==> config.mk <==
export PLATFORM = ihp-sg13g2
export DESIGN_NAME = decode_stage
export DESIGN_NICKNAME = d
export VERILOG_FILES = /design/src/rtl/decode_stage.sv
export SDC_FILE = /design/constraint.sdc
export NUM_CORES = 1
export LEC_CHECK = 0
export ABC_AREA = 1
export BUFFER_PORTS_ARGS = -buffer_cell sg13g2_buf_4
export CORE_ASPECT_RATIO = 0.5
export CORE_UTILIZATION = 46
export CTS_CLUSTER_DIAMETER = 30
export DETAILED_ROUTE_END_ITERATION = 7
export GPL_ROUTABILITY_DRIVEN = 0
export GPL_TIMING_DRIVEN = 0
export HOLD_SLACK_MARGIN = 0.12
export PLACE_DENSITY = 0.82
export SYNTH_ARGS = -nofsm -noshare
export SYNTH_HDL_FRONTEND = slang
export SYNTH_SLANG_ARGS = --single-unit
==> constraint.sdc <==
create_clock -name clock -period 1.25 [get_ports clock]
set_clock_uncertainty 0.15 [all_clocks]
set_input_delay 0.1875 -clock clock [delete_from_list [all_inputs] [get_ports clock]]
set_output_delay 0.1875 -clock clock [all_outputs]
set_load 0.01 [all_outputs]
==> src/rtl/decode_stage.sv <==
// RV32I/RV64I registered decode stage with valid/ready handshakes on both sides.
// Define DECODE_SKID_BUFFER_EN for a skid-buffered variant whose in_ready has no path from out_ready.
module decode_stage #(
    parameter int XLEN = 32
) (
    input  logic            clock,
    input  logic            reset,
    input  logic            flush,
    input  logic            in_valid,
    output logic            in_ready,
    input  logic [31:0]     in_instruction,
    input  logic [XLEN-1:0] in_pc,
    output logic            out_valid,
    input  logic            out_ready,
    output logic [6:0]      out_opcode,
    output logic [2:0]      out_funct3,
    output logic [6:0]      out_funct7,
    output logic [4:0]      out_rs1,
    output logic [4:0]      out_rs2,
    output logic [4:0]      out_rd,
    output logic [XLEN-1:0] out_immediate,
    output logic [2:0]      out_imm_type,
    output logic            out_illegal,
    output logic [XLEN-1:0] out_pc
);

    localparam bit IS_RV64 = (XLEN == 64);

    localparam logic [2:0] IMM_R = 3'd0;
    localparam logic [2:0] IMM_I = 3'd1;
    localparam logic [2:0] IMM_S = 3'd2;
    localparam logic [2:0] IMM_B = 3'd3;
    localparam logic [2:0] IMM_U = 3'd4;
    localparam logic [2:0] IMM_J = 3'd5;

    typedef struct packed {
        logic [6:0]      opcode;
        logic [2:0]      funct3;
        logic [6:0]      funct7;
        logic [4:0]      rs1;
        logic [4:0]      rs2;
        logic [4:0]      rd;
        logic [XLEN-1:0] immediate;
        logic [2:0]      imm_type;
        logic            illegal;
        logic [XLEN-1:0] pc;
    } beat_t;

    logic signed [31:0] imm32;
    logic [2:0]         imm_type;
    logic               illegal;
    beat_t              dec_beat;
    beat_t              out_beat;

    // Every format fits a signed 32-bit value; widening to XLEN is one sign-extending cast.
    always_comb begin
        // NOTE: defaults first so no path through this block can infer a latch.
        imm32    = '0;
        imm_type = IMM_R;
        illegal  = 1'b0;
        if (in_instruction[1:0] != 2'b11) begin
            illegal = 1'b1;
        end else begin
            case (in_instruction[6:0])
                7'b0110111, 7'b0010111: begin
                    imm32    = {in_instruction[31:12], 12'b0};
                    imm_type = IMM_U;
                end
                7'b1101111: begin
                    imm32    = {{12{in_instruction[31]}}, in_instruction[19:12], in_instruction[20],
                                in_instruction[30:21], 1'b0};
                    imm_type = IMM_J;
                end
                7'b1100011: begin
                    imm32    = {{20{in_instruction[31]}}, in_instruction[7], in_instruction[30:25],
                                in_instruction[11:8], 1'b0};
                    imm_type = IMM_B;
                end
                7'b0100011: begin
                    imm32    = {{20{in_instruction[31]}}, in_instruction[31:25], in_instruction[11:7]};
                    imm_type = IMM_S;
                end
                7'b1100111, 7'b0000011, 7'b0010011, 7'b0001111, 7'b1110011: begin
                    imm32    = {{20{in_instruction[31]}}, in_instruction[31:20]};
                    imm_type = IMM_I;
                end
                7'b0110011: imm_type = IMM_R;
                7'b0011011: begin
                    if (IS_RV64) begin
                        imm32    = {{20{in_instruction[31]}}, in_instruction[31:20]};
                        imm_type = IMM_I;
                    end else begin
                        illegal = 1'b1;
                    end
                end
                7'b0111011: illegal = !IS_RV64;
                default:    illegal = 1'b1;
            endcase
        end
    end

    always_comb begin
        dec_beat.opcode    = in_instruction[6:0];
        dec_beat.funct3    = in_instruction[14:12];
        dec_beat.funct7    = in_instruction[31:25];
        dec_beat.rs1       = in_instruction[19:15];
        dec_beat.rs2       = in_instruction[24:20];
        dec_beat.rd        = in_instruction[11:7];
        dec_beat.immediate = XLEN'(imm32);
        dec_beat.imm_type  = imm_type;
        dec_beat.illegal   = illegal;
        dec_beat.pc        = in_pc;
    end

`ifdef DECODE_SKID_BUFFER_EN
    beat_t skid_beat;
    logic  skid_valid;

    // A full skid entry is the only backpressure, so in_ready is independent of out_ready.
    assign in_ready = !skid_valid && !reset && !flush;

    always_ff @(posedge clock) begin
        if (reset) begin
            // NOTE: payload registers are reset too, since all outputs must read zero after reset.
            out_valid  <= 1'b0;
            out_beat   <= '0;
            skid_valid <= 1'b0;
            skid_beat  <= '0;
        end else if (flush) begin
            out_valid  <= 1'b0;
            skid_valid <= 1'b0;
        end else if (!out_valid || out_ready) begin
            // in_ready is low whenever the skid entry is full, so no input collides with the refill.
            if (skid_valid) begin
                out_beat   <= skid_beat;
                out_valid  <= 1'b1;
                skid_valid <= 1'b0;
            end else if (in_valid && in_ready) begin
                out_beat  <= dec_beat;
                out_valid <= 1'b1;
            end else begin
                out_valid <= 1'b0;
            end
        end else if (in_valid && in_ready) begin
            skid_beat  <= dec_beat;
            skid_valid <= 1'b1;
        end
    end
`else
    assign in_ready = !reset && !flush && (!out_valid || out_ready);

    always_ff @(posedge clock) begin
        if (reset) begin
            // NOTE: payload registers are reset too, since all outputs must read zero after reset.
            out_valid <= 1'b0;
            out_beat  <= '0;
        end else if (flush) begin
            out_valid <= 1'b0;
        end else if (in_valid && in_ready) begin
            out_valid <= 1'b1;
            out_beat  <= dec_beat;
        end else if (out_ready) begin
            out_valid <= 1'b0;
        end
    end
`endif

    assign out_opcode    = out_beat.opcode;
    assign out_funct3    = out_beat.funct3;
    assign out_funct7    = out_beat.funct7;
    assign out_rs1       = out_beat.rs1;
    assign out_rs2       = out_beat.rs2;
    assign out_rd        = out_beat.rd;
    assign out_immediate = out_beat.immediate;
    assign out_imm_type  = out_beat.imm_type;
    assign out_illegal   = out_beat.illegal;
    assign out_pc        = out_beat.pc;

endmodule

==> results.tsv, run 1 <==
metric	value	unit
Max FO, Critical Path	8	
failing checks	max-fanout violations, negative setup slack	
grt ovf	0	
post-synthesis xor/xnor area fraction	0	
compound-cell area share of the yosys netlist	0.203	
Detail Placement HPWL	17300	µm
leak pwr	0.321	µW
Setup crit end kind	flop	
Mean Syn Cell Area	17.5	µm²
VDD IR max	11.4	mV
vias in the first global route	5225	
Total GRT Usage	0.125	
Final Max Tran Viols	0	
largest area contributor in the netlist	dfrbpq_1	
Fmax	711	MHz
Die ar.	0.0291	mm²
R2R depth	10	
FF/Latch Area	0.00495	mm²
worst r2r src	out_valid	
maxcap violations	0	
Rows	24	
Total Wirelength	34600	µm
CTS Buf Count	17	
# diodes	0	
post-synthesis mux area share	0	
status	finished, violations left	
Synth cell types	28	
Initial Util	0.481	
Area contributors post-synth	dfrbpq_1 (60%), a21oi_1 (11%), o21ai_1 (5.6%)	
Worst slew margin	0.888	
drc violations	0	
FF-to-FF End	out_immediate[15]	
PwrDens	558	mW/mm²
first-pass GRT wire length	41400	µm
area share of the largest cell type after synthesis	0.599	
Worst Hold Class	reg -> reg	
synth-to-layout area growth	86.0	%
Seq/Total Area, Yosys	0.599	
root buf cell	buf_8	
Final Hold Viols	0	
setup ws final	-156	ps
Die X	225	µm
most common cell after layout, fill and taps aside	buf_4	
largest family of logic cells by synthesized area	compound AO/OA/AOI/OAI gates	
pre-CTS setup slack	-696	ps
Total Power	8580	µW
WHS Endpoint	out_pc[4]	
wire per inst	37.8	µm
share of post-route cells with drive strength above 1	0.375	
count of final setup violators	84	
flop-to-flop setup slack	-160	ps
Final Critical Period	1410	ps
YS warnings	1	
type of the worst setup path	reg -> reg	
post-synthesis register bit count	101	
area of the core	0.0172	mm²
worst-skew pair later-pin latency	300	ps
simple-gate share of the synthesized area	0.111	
TritonCTS clock tree	done	
Fill cells	389	
Critical Path RT	1260	ps
max-fanout violation count	1	
chip height	130	µm
num ports	171	
Nets	977	
initial antenna violation count	0	
Post-DRT Antenna Nets	0	
hold path startpoint	out_pc[4]	
DP Cell Count	772	
arrival time worst endpoint	1410	ps
Syn Inst Count	472	
largest net degree at the start of global routing	17	
CTS H-tree depth	4	
clock sinks	101	
Multi-input gate area	0.00290	mm²
synthesized area	0.00826	mm²
Reg clk slew, reported paths	30	ps
Post-Layout Cell Count	917	
Worst Hold Depth	2	
commonest cells after routing, fill and taps aside	buf_4 (172), tiehi (101), dfrbpq_1 (100)	
tap cell count	0	
First-pass DRT Iterations	5	
Slew @ Worst Pin	281	ps
RSZ-0062 raised after global routing	true	
clk buf depth	2	
crit share post-route	1.12	
Vias/cell	6.29	
routed vias	5765	
worst-case hold slack	143	ps
Initial DRC Count	523	
Startpoint Class	flop	
# port buffers	169	
-- timing repair --
item	in CTS	in global routing
setup buffers	16	25
endpoints found under the setup margin	74	94
pin swaps	12	55
endpoints found under the hold margin	100	0
hold buffers	77	0
gates resized for setup	62	127
-- cell families after synthesis --
group	count (synthesis)
buffers and inverters	90
AND/OR/NAND/NOR	104
other	1
flip-flops	101
AO/OA/AOI/OAI	176
-- state kept, by name (all words and copies together) (netlist names), 5 cells and up --
signal / count
out_rs2: 5
out_immediate: 32
out_funct7: 7
out_opcode: 7
out_rd: 5
out_pc: 32
out_rs1: 5
-- worst max path at each step --
stage / startpoint / cells after the start / end / slack (ps)
global route: out_valid / 10 / out_immediate[1] / -190
floorplan: in_instruction[2] / 10 / out_immediate[26] / 40
detailed placement: out_ready / 12 / out_pc[24] / -700
CTS: out_valid / 10 / out_pc[24] / -20
global placement: in_instruction[1] / 10 / out_immediate[24] / -260
finish: out_valid / 10 / out_immediate[15] / -160
-- power breakdown --
part           internal [µW]  switching, µW  total (µW)
Clock                   1940           1120        3060
Sequential              4500           47.7        4550
Combinational            539            428         968
-- metal layers --
metal | routed length [µm] | up-vias | track usage
Metal2 | 17200 | 2788 | 0.346
Metal3 | 12700 | 528 | 0.167
Metal1 | - | 2440 | -
Metal4 | 4620 | 9 | 0.0118
Metal5 | 43 | - | 0
-- cell usage after synthesis (all sizes together) --
master and count:
tiehi 1, dlygate4sd2 3, o21ai 51, nor2b 25, dfrbpq 101, a22oi 16, buf 28, nor3 5
nor2 27, nand2b 2, and2 2, a21oi 109, dlygate4sd1 1, nand2 35, nand4 2, inv 58
nand3 6
-- worst max-delay path: stages (launching register included) --
cell	delay (ps)
dfrbpq_2	190
nand2_2	40
and2_2	110
nand2_2	80
buf_2	100
buf_8	80
buf_16	80
nor2_2	90
buf_8	120
a21oi_1	100
a21oi_2	110
-- through the flow --
stage,setup TNS (ps),instance area [µm²],utilization
floorplan,0,8990,-
global placement,-8340,11400,0.667
detailed placement,-31900,11700,0.680
CTS,-155,14300,0.834
global route,-8410,15400,0.896
finish,-4760,15400,0.896
-- final cells by class --
| class | count | share of cell area |
|---|---|---|
| Multi-Input combinational cell | 280 | 0.189 |
| Tie cell | 101 | 0.0477 |
| Inverter | 58 | 0.0218 |
| Timing Repair Buffer | 318 | 0.323 |
| Clock buffer | 17 | 0.0488 |
| Buffer | 31 | 0.0445 |
| Clock inverter | 11 | 0.00390 |
| Sequential cell | 101 | 0.322 |
(Power assumes the default switching activity.)
==> run 2: changes to the inputs <==
--- a/config.mk
+++ b/config.mk
@@ -14,7 +14,7 @@
 export GPL_ROUTABILITY_DRIVEN = 0
 export GPL_TIMING_DRIVEN = 0
 export HOLD_SLACK_MARGIN = 0.12
-export PLACE_DENSITY = 0.82
+export PLACE_DENSITY = 0.78
 export SYNTH_ARGS = -nofsm -noshare
 export SYNTH_HDL_FRONTEND = slang
 export SYNTH_SLANG_ARGS = --single-unit
==> run 2 against run 1 <==
The run still ends with max-fanout violations, negative setup slack unresolved. Global-route usage decreased by 0.91 points. Non-clock buffer count fell by 16. Combinational power is 6.3% lower. First-iteration DRC count shrank 9.8%. Sequential share of layout area is 0.80 points higher. Critical path type unchanged. Via count is 6.9% lower. Largest cell class unchanged. Final cell count decreased by 1.7%.
==> results.tsv, run 2 (synthesis results as in run 1) <==
metric	value	unit
Rows	24	
clock sinks	101	
CTS Buf Count	17	
most common cell after layout, fill and taps aside	buf_4	
CP endpoint	out_immediate[0]	
Reg clk slew, reported paths	30	ps
area of the core	0.0172	mm²
R2R depth	9	
arrival time worst endpoint	1340	ps
Nets	961	
vias in the first global route	4984	
worst-case hold slack	129	ps
Critical Path, Cell by Cell	nand2_2, and2_2, nand2_2, buf_8, buf_16, nor2b_2, buf_1, a22oi_1, a21oi_1	
Critical Path RT	1260	ps
CP startpoint	out_valid	
type of the worst setup path	reg -> reg	
crit-path most repeated cell	nand2_2	
wire per inst	33.0	µm
Initial DRC Count	472	
Worst slew margin	0.879	
Worst Hold Class	in -> reg	
routed vias	5368	
drc violations	0	
largest net degree at the start of global routing	17	
tap cell count	0	
CTS H-tree depth	4	
Total Wirelength	29800	µm
Fmax	749	MHz
Die ar.	0.0291	mm²
Startpoint Class	flop	
Final Critical Period	1340	ps
Initial Util	0.481	
root buf cell	buf_8	
max-fanout violation count	1	
chip height	130	µm
Total GRT Usage	0.116	
flop-to-flop setup slack	-90	ps
initial antenna violation count	0	
share of post-route cells with drive strength above 1	0.356	
FF-to-FF End	out_immediate[0]	
first-pass GRT wire length	38500	µm
Fin Setup TNS	-1370	ps
Vias/cell	5.96	
synth-to-layout area growth	81.5	%
# port buffers	169	
status	finished, violations left	
Max FO, Critical Path	7	
Die X	225	µm
worst-skew pair later-pin latency	290	ps
RSZ-0062 raised after global routing	true	
count of final setup violators	38	
CP max-delay cell	dfrbpq_2	
worst r2r src	out_valid	
Final Instance Area	0.0150	mm²
setup ws final	-85.1	ps
slowest stage delay, CP	190	ps
failing checks	max-fanout violations, negative setup slack	
Setup crit end kind	flop	
crit share post-route	1.07	
PwrDens	562	mW/mm²
Final Max Tran Viols	0	
First-pass DRT Iterations	5	
Final Hold Viols	0	
area post-placement	0.0117	mm²
VDD IR max	14.3	mV
Slew @ Worst Pin	304	ps
grt ovf	0	
leak pwr	0.332	µW
num ports	171	
Detail Placement HPWL	17400	µm
Post-DRT Antenna Nets	0	
TritonCTS clock tree	done	
commonest cells after routing, fill and taps aside	buf_4 (173), tiehi (101), dfrbpq_1 (100)	
maxcap violations	0	
clk buf depth	2	
# diodes	0	
==> run 2: cell count changes in the layout (fill, tap and decap cells not counted), sizes merged <==
cell / before / now
dlygate4sd2: 4 / 3
buf: 285 / 270
==> run 2: where the power goes <==
group | internal [µW] | switching [µW]
logic | 515 | 392
registers | 4500 | 42.2
clock network | 1940 | 1030
==> run 2: metal layers <==
| metal | up-vias | global-route usage | wire length, µm |
|---|---|---|---|
| Metal5 | - | 0 | 96 |
| Metal4 | 13 | 0.00588 | 2560 |
| Metal3 | 350 | 0.160 | 11000 |
| Metal2 | 2589 | 0.319 | 16100 |
| Metal1 | 2416 | - | - |
==> run 2: worst min-delay path by stage <==
stage | start | cells past startpoint | end | slack [ps]
2_1_floorplan | in_instruction[4] | 2 | out_opcode[4] | 140
3_3_place_gp | out_pc[18] | 2 | out_pc[18] | 130
3_5_place_dp | out_pc[30] | 2 | out_pc[30] | 130
4_1_cts | in_instruction[4] | 3 | out_opcode[4] | -90
5_1_grt | in_instruction[4] | 5 | out_imm_type[1] | 130
6_report | in_instruction[4] | 5 | out_imm_type[1] | 130
==> run 2: layout make-up <==
class	count	area, µm²
tie cells	101	733
clock inverters	11	59.9
multi-input cells	280	2840
inverters	58	339
clock buffers	17	749
plain buffers	31	631
fillers	432	2160
repair buffers	302	4690
flip-flops and latches	101	4950
==> run 2: what timing repair did <==
| item | in CTS | in global routing |
|---|---|---|
| setup buffers | 7 | 19 |
| endpoints found under the hold margin | 100 | 1 |
| hold buffers | 75 | 1 |
| endpoints found under the setup margin | 86 | 96 |
| gates resized for setup | 66 | 91 |
| pin swaps | 14 | 43 |
==> run 2: through the flow <==
step / power (µW) / setup slack, ps / util / cells
finish: 8420 / -85.1 / 0.874 / 901
detailed placement: 5140 / -602 / 0.680 / 772
global route: 8610 / -139 / 0.874 / 901
floorplan: 4800 / 37.3 / - / 572
global placement: 5110 / -257 / 0.667 / 741
CTS: 8270 / -2.94 / 0.828 / 882
==> run 2: worst max-delay path, delay by kind of cell (launching register included) <==
family	cells	cell delay, ps
buf+inv	3	300
compound gates	2	180
simple gates	4	360
flops	1	190
==> run 3: changes to the inputs <==
==> constraint.sdc (replaced) <==
create_clock -name clock -period 1.1 [get_ports clock]
set_clock_uncertainty 0.15 [all_clocks]
set_input_delay 0.165 -clock clock [delete_from_list [all_inputs] [get_ports clock]]
set_output_delay 0.165 -clock clock [all_outputs]
set_load 0.01 [all_outputs]
==> run 3 against run 2 <==
The flow still finishes with violations (max-fanout violations, negative setup slack). Register-to-register slack got worse by 220 ps. Sequential share of layout area decreased by 2.1 points. Maximum frequency decreased by 4.7%. Critical path depth increased by 2. Final cell count increased by 2.1%. Combinational power increased by 36%. Via count increased by 14%. Hold slack improved by 6.0 ps. First-iteration DRC count increased by 65%. Non-clock buffer count increased by 19. Global-route usage increased by 3.2 points. Clock power increased by 19%.
==> results.tsv, run 3 (synthesis results as in run 1) <==
metric	value	unit
Total GRT Usage	0.148	
root buf cell	buf_8	
TritonCTS clock tree	done	
commonest cells after routing, fill and taps aside	buf_4 (175), tiehi (101), dfrbpq_1 (100)	
Post-Route Utilization	0.933	
Metal3 WL	13900	µm
tap cell count	0	
most common cell after layout, fill and taps aside	buf_4	
DP Cell Count	772	
clk buf depth	2	
Detail Placement HPWL	17200	µm
first-pass GRT wire length	47900	µm
CP startpoint	out_valid	
Rows	24	
crit share post-route	1.27	
num ports	171	
Reg clk slew, reported paths	30	ps
share of post-route cells with drive strength above 1	0.428	
Post-DRT Antenna Nets	0	
max-fanout violation count	1	
failing checks	max-fanout violations, negative setup slack	
WHS Endpoint	out_opcode[0]	
vias in the first global route	5591	
Fmax	714	MHz
CTS Buf Count	17	
routed vias	6121	
Worst Hold Class	in -> reg	
Max FO, Critical Path	4	
Post-Layout Cell Count	920	
R2R depth	11	
RSZ-0062 raised after global routing	true	
chip height	130	µm
VDD IR max	20.2	mV
Critical Path RT	1120	ps
flop-to-flop setup slack	-300	ps
CTS H-tree depth	4	
Die ar.	0.0291	mm²
Fill cells	281	
Initial Util	0.481	
Startpoint Class	flop	
Multi-input gate area	0.00308	mm²
largest net degree at the start of global routing	17	
Total Wirelength	38300	µm
routed wl Metal4	6310	µm
Initial DRC Count	777	
area of the core	0.0172	mm²
worst-skew pair later-pin latency	300	ps
Worst Hold Depth	5	
DRT Metal2 WL	18100	µm
FF/Latch Area	0.00495	mm²
Setup crit end kind	flop	
worst r2r src	out_valid	
initial antenna violation count	0	
wire per inst	41.7	µm
Nets	980	
type of the worst setup path	reg -> reg	
clock sinks	101	
hold path startpoint	reset	
Slew @ Worst Pin	292	ps
FF-to-FF End	out_funct7[0]	
maxcap violations	0	
# port buffers	169	
Vias/cell	6.65	
status	finished, violations left	
Final Max Tran Viols	0	
First-pass DRT Iterations	5	
PwrDens	620	mW/mm²
synth-to-layout area growth	93.8	%
drc violations	0	
Total Power	9920	µW
Final Critical Period	1400	ps
count of final setup violators	102	
setup ws final	-300	ps
Die X	225	µm
grt ovf	0	
Worst slew margin	0.884	
leak pwr	0.310	µW
Final Hold Viols	0	
arrival time worst endpoint	1420	ps
# diodes	0	
==> run 3: cell types whose count changed in the layout (fill, tap and decap cells not counted), moves of 3 or more <==
| cell | before | now |
|---|---|---|
| nand2_2 | 10 | 20 |
| nor2_2 | 8 | 13 |
| a21oi_2 | 43 | 77 |
| nand2_1 | 25 | 15 |
| a21oi_1 | 66 | 32 |
| nor2b_2 | 13 | 17 |
| nor2_1 | 19 | 14 |
| nor2b_1 | 12 | 8 |
| buf_16 | 33 | 46 |
| buf_8 | 17 | 22 |
| inv_1 | 64 | 61 |
==> run 3: power by group <==
part           internal, µW  switching (µW)  total, µW
logic                   674             552       1230
registers              5110            61.3       5180
clock network          2210            1310       3520
total                  8000            1920       9920
==> run 3: through the flow <==
| step | hold WS, ps | cell area, µm² | worst slack [ps] | setup TNS [ps] |
|---|---|---|---|---|
| final | 135 | 16000 | -300 | -19560 |
| after global routing | 131 | 16000 | -350 | -23290 |
| after CTS | -122 | 15600 | -138 | -9320 |
| after detailed placement | 131 | 11900 | -949 | -48890 |
| after global placement | 129 | 11700 | -463 | -17660 |
| after floorplan | 108 | 9210 | -90.1 | -1760 |
==> run 3: worst max path at each step <==
stage,depth (start not counted),slack [ps],endpoint
floorplan,10,-90,out_immediate[26]
global placement,11,-460,out_immediate[22]
detailed placement,12,-950,out_pc[24]
CTS,11,-140,out_immediate[29]
global route,11,-350,out_funct7[0]
finish,11,-300,out_funct7[0]
==> run 3: final cells by class <==
class / instances / area share
Buffer: 29 / 0.0453
Clock buffer: 17 / 0.0468
Clock inverter: 11 / 0.00374
Inverter: 58 / 0.0229
Multi-Input combinational cell: 280 / 0.193
Sequential cell: 101 / 0.309
Tie cell: 101 / 0.0458
Timing Repair Buffer: 323 / 0.334
==> run 3: what timing repair did <==
action	CTS	global route
gates resized for setup	180	50
setup endpoints to repair	97	102
hold endpoints to repair	101	16
hold buffers	72	6
setup buffers	34	12
pin swaps	57	23
gates cloned	0	0
==> run 3: routing by layer <==
layer,global-route usage,part of all wire,vias to the layer above
Metal2,0.414,0.47,2986
Metal3,0.189,0.36,673
Metal5,0,0.0027,-
Metal4,0.0181,0.16,23
Metal1,-,-,2439
==> run 3: worst max-delay path, cell delays in order (launching register included) <==
cell and delay (ps):
dfrbpq_2 190, nand2_2 40, and2_2 110, nand2_2 120
buf_8 120, buf_1 80, buf_8 80, buf_8 70
nor2b_2 90, buf_2 110, a21oi_2 30, nor2_1 70
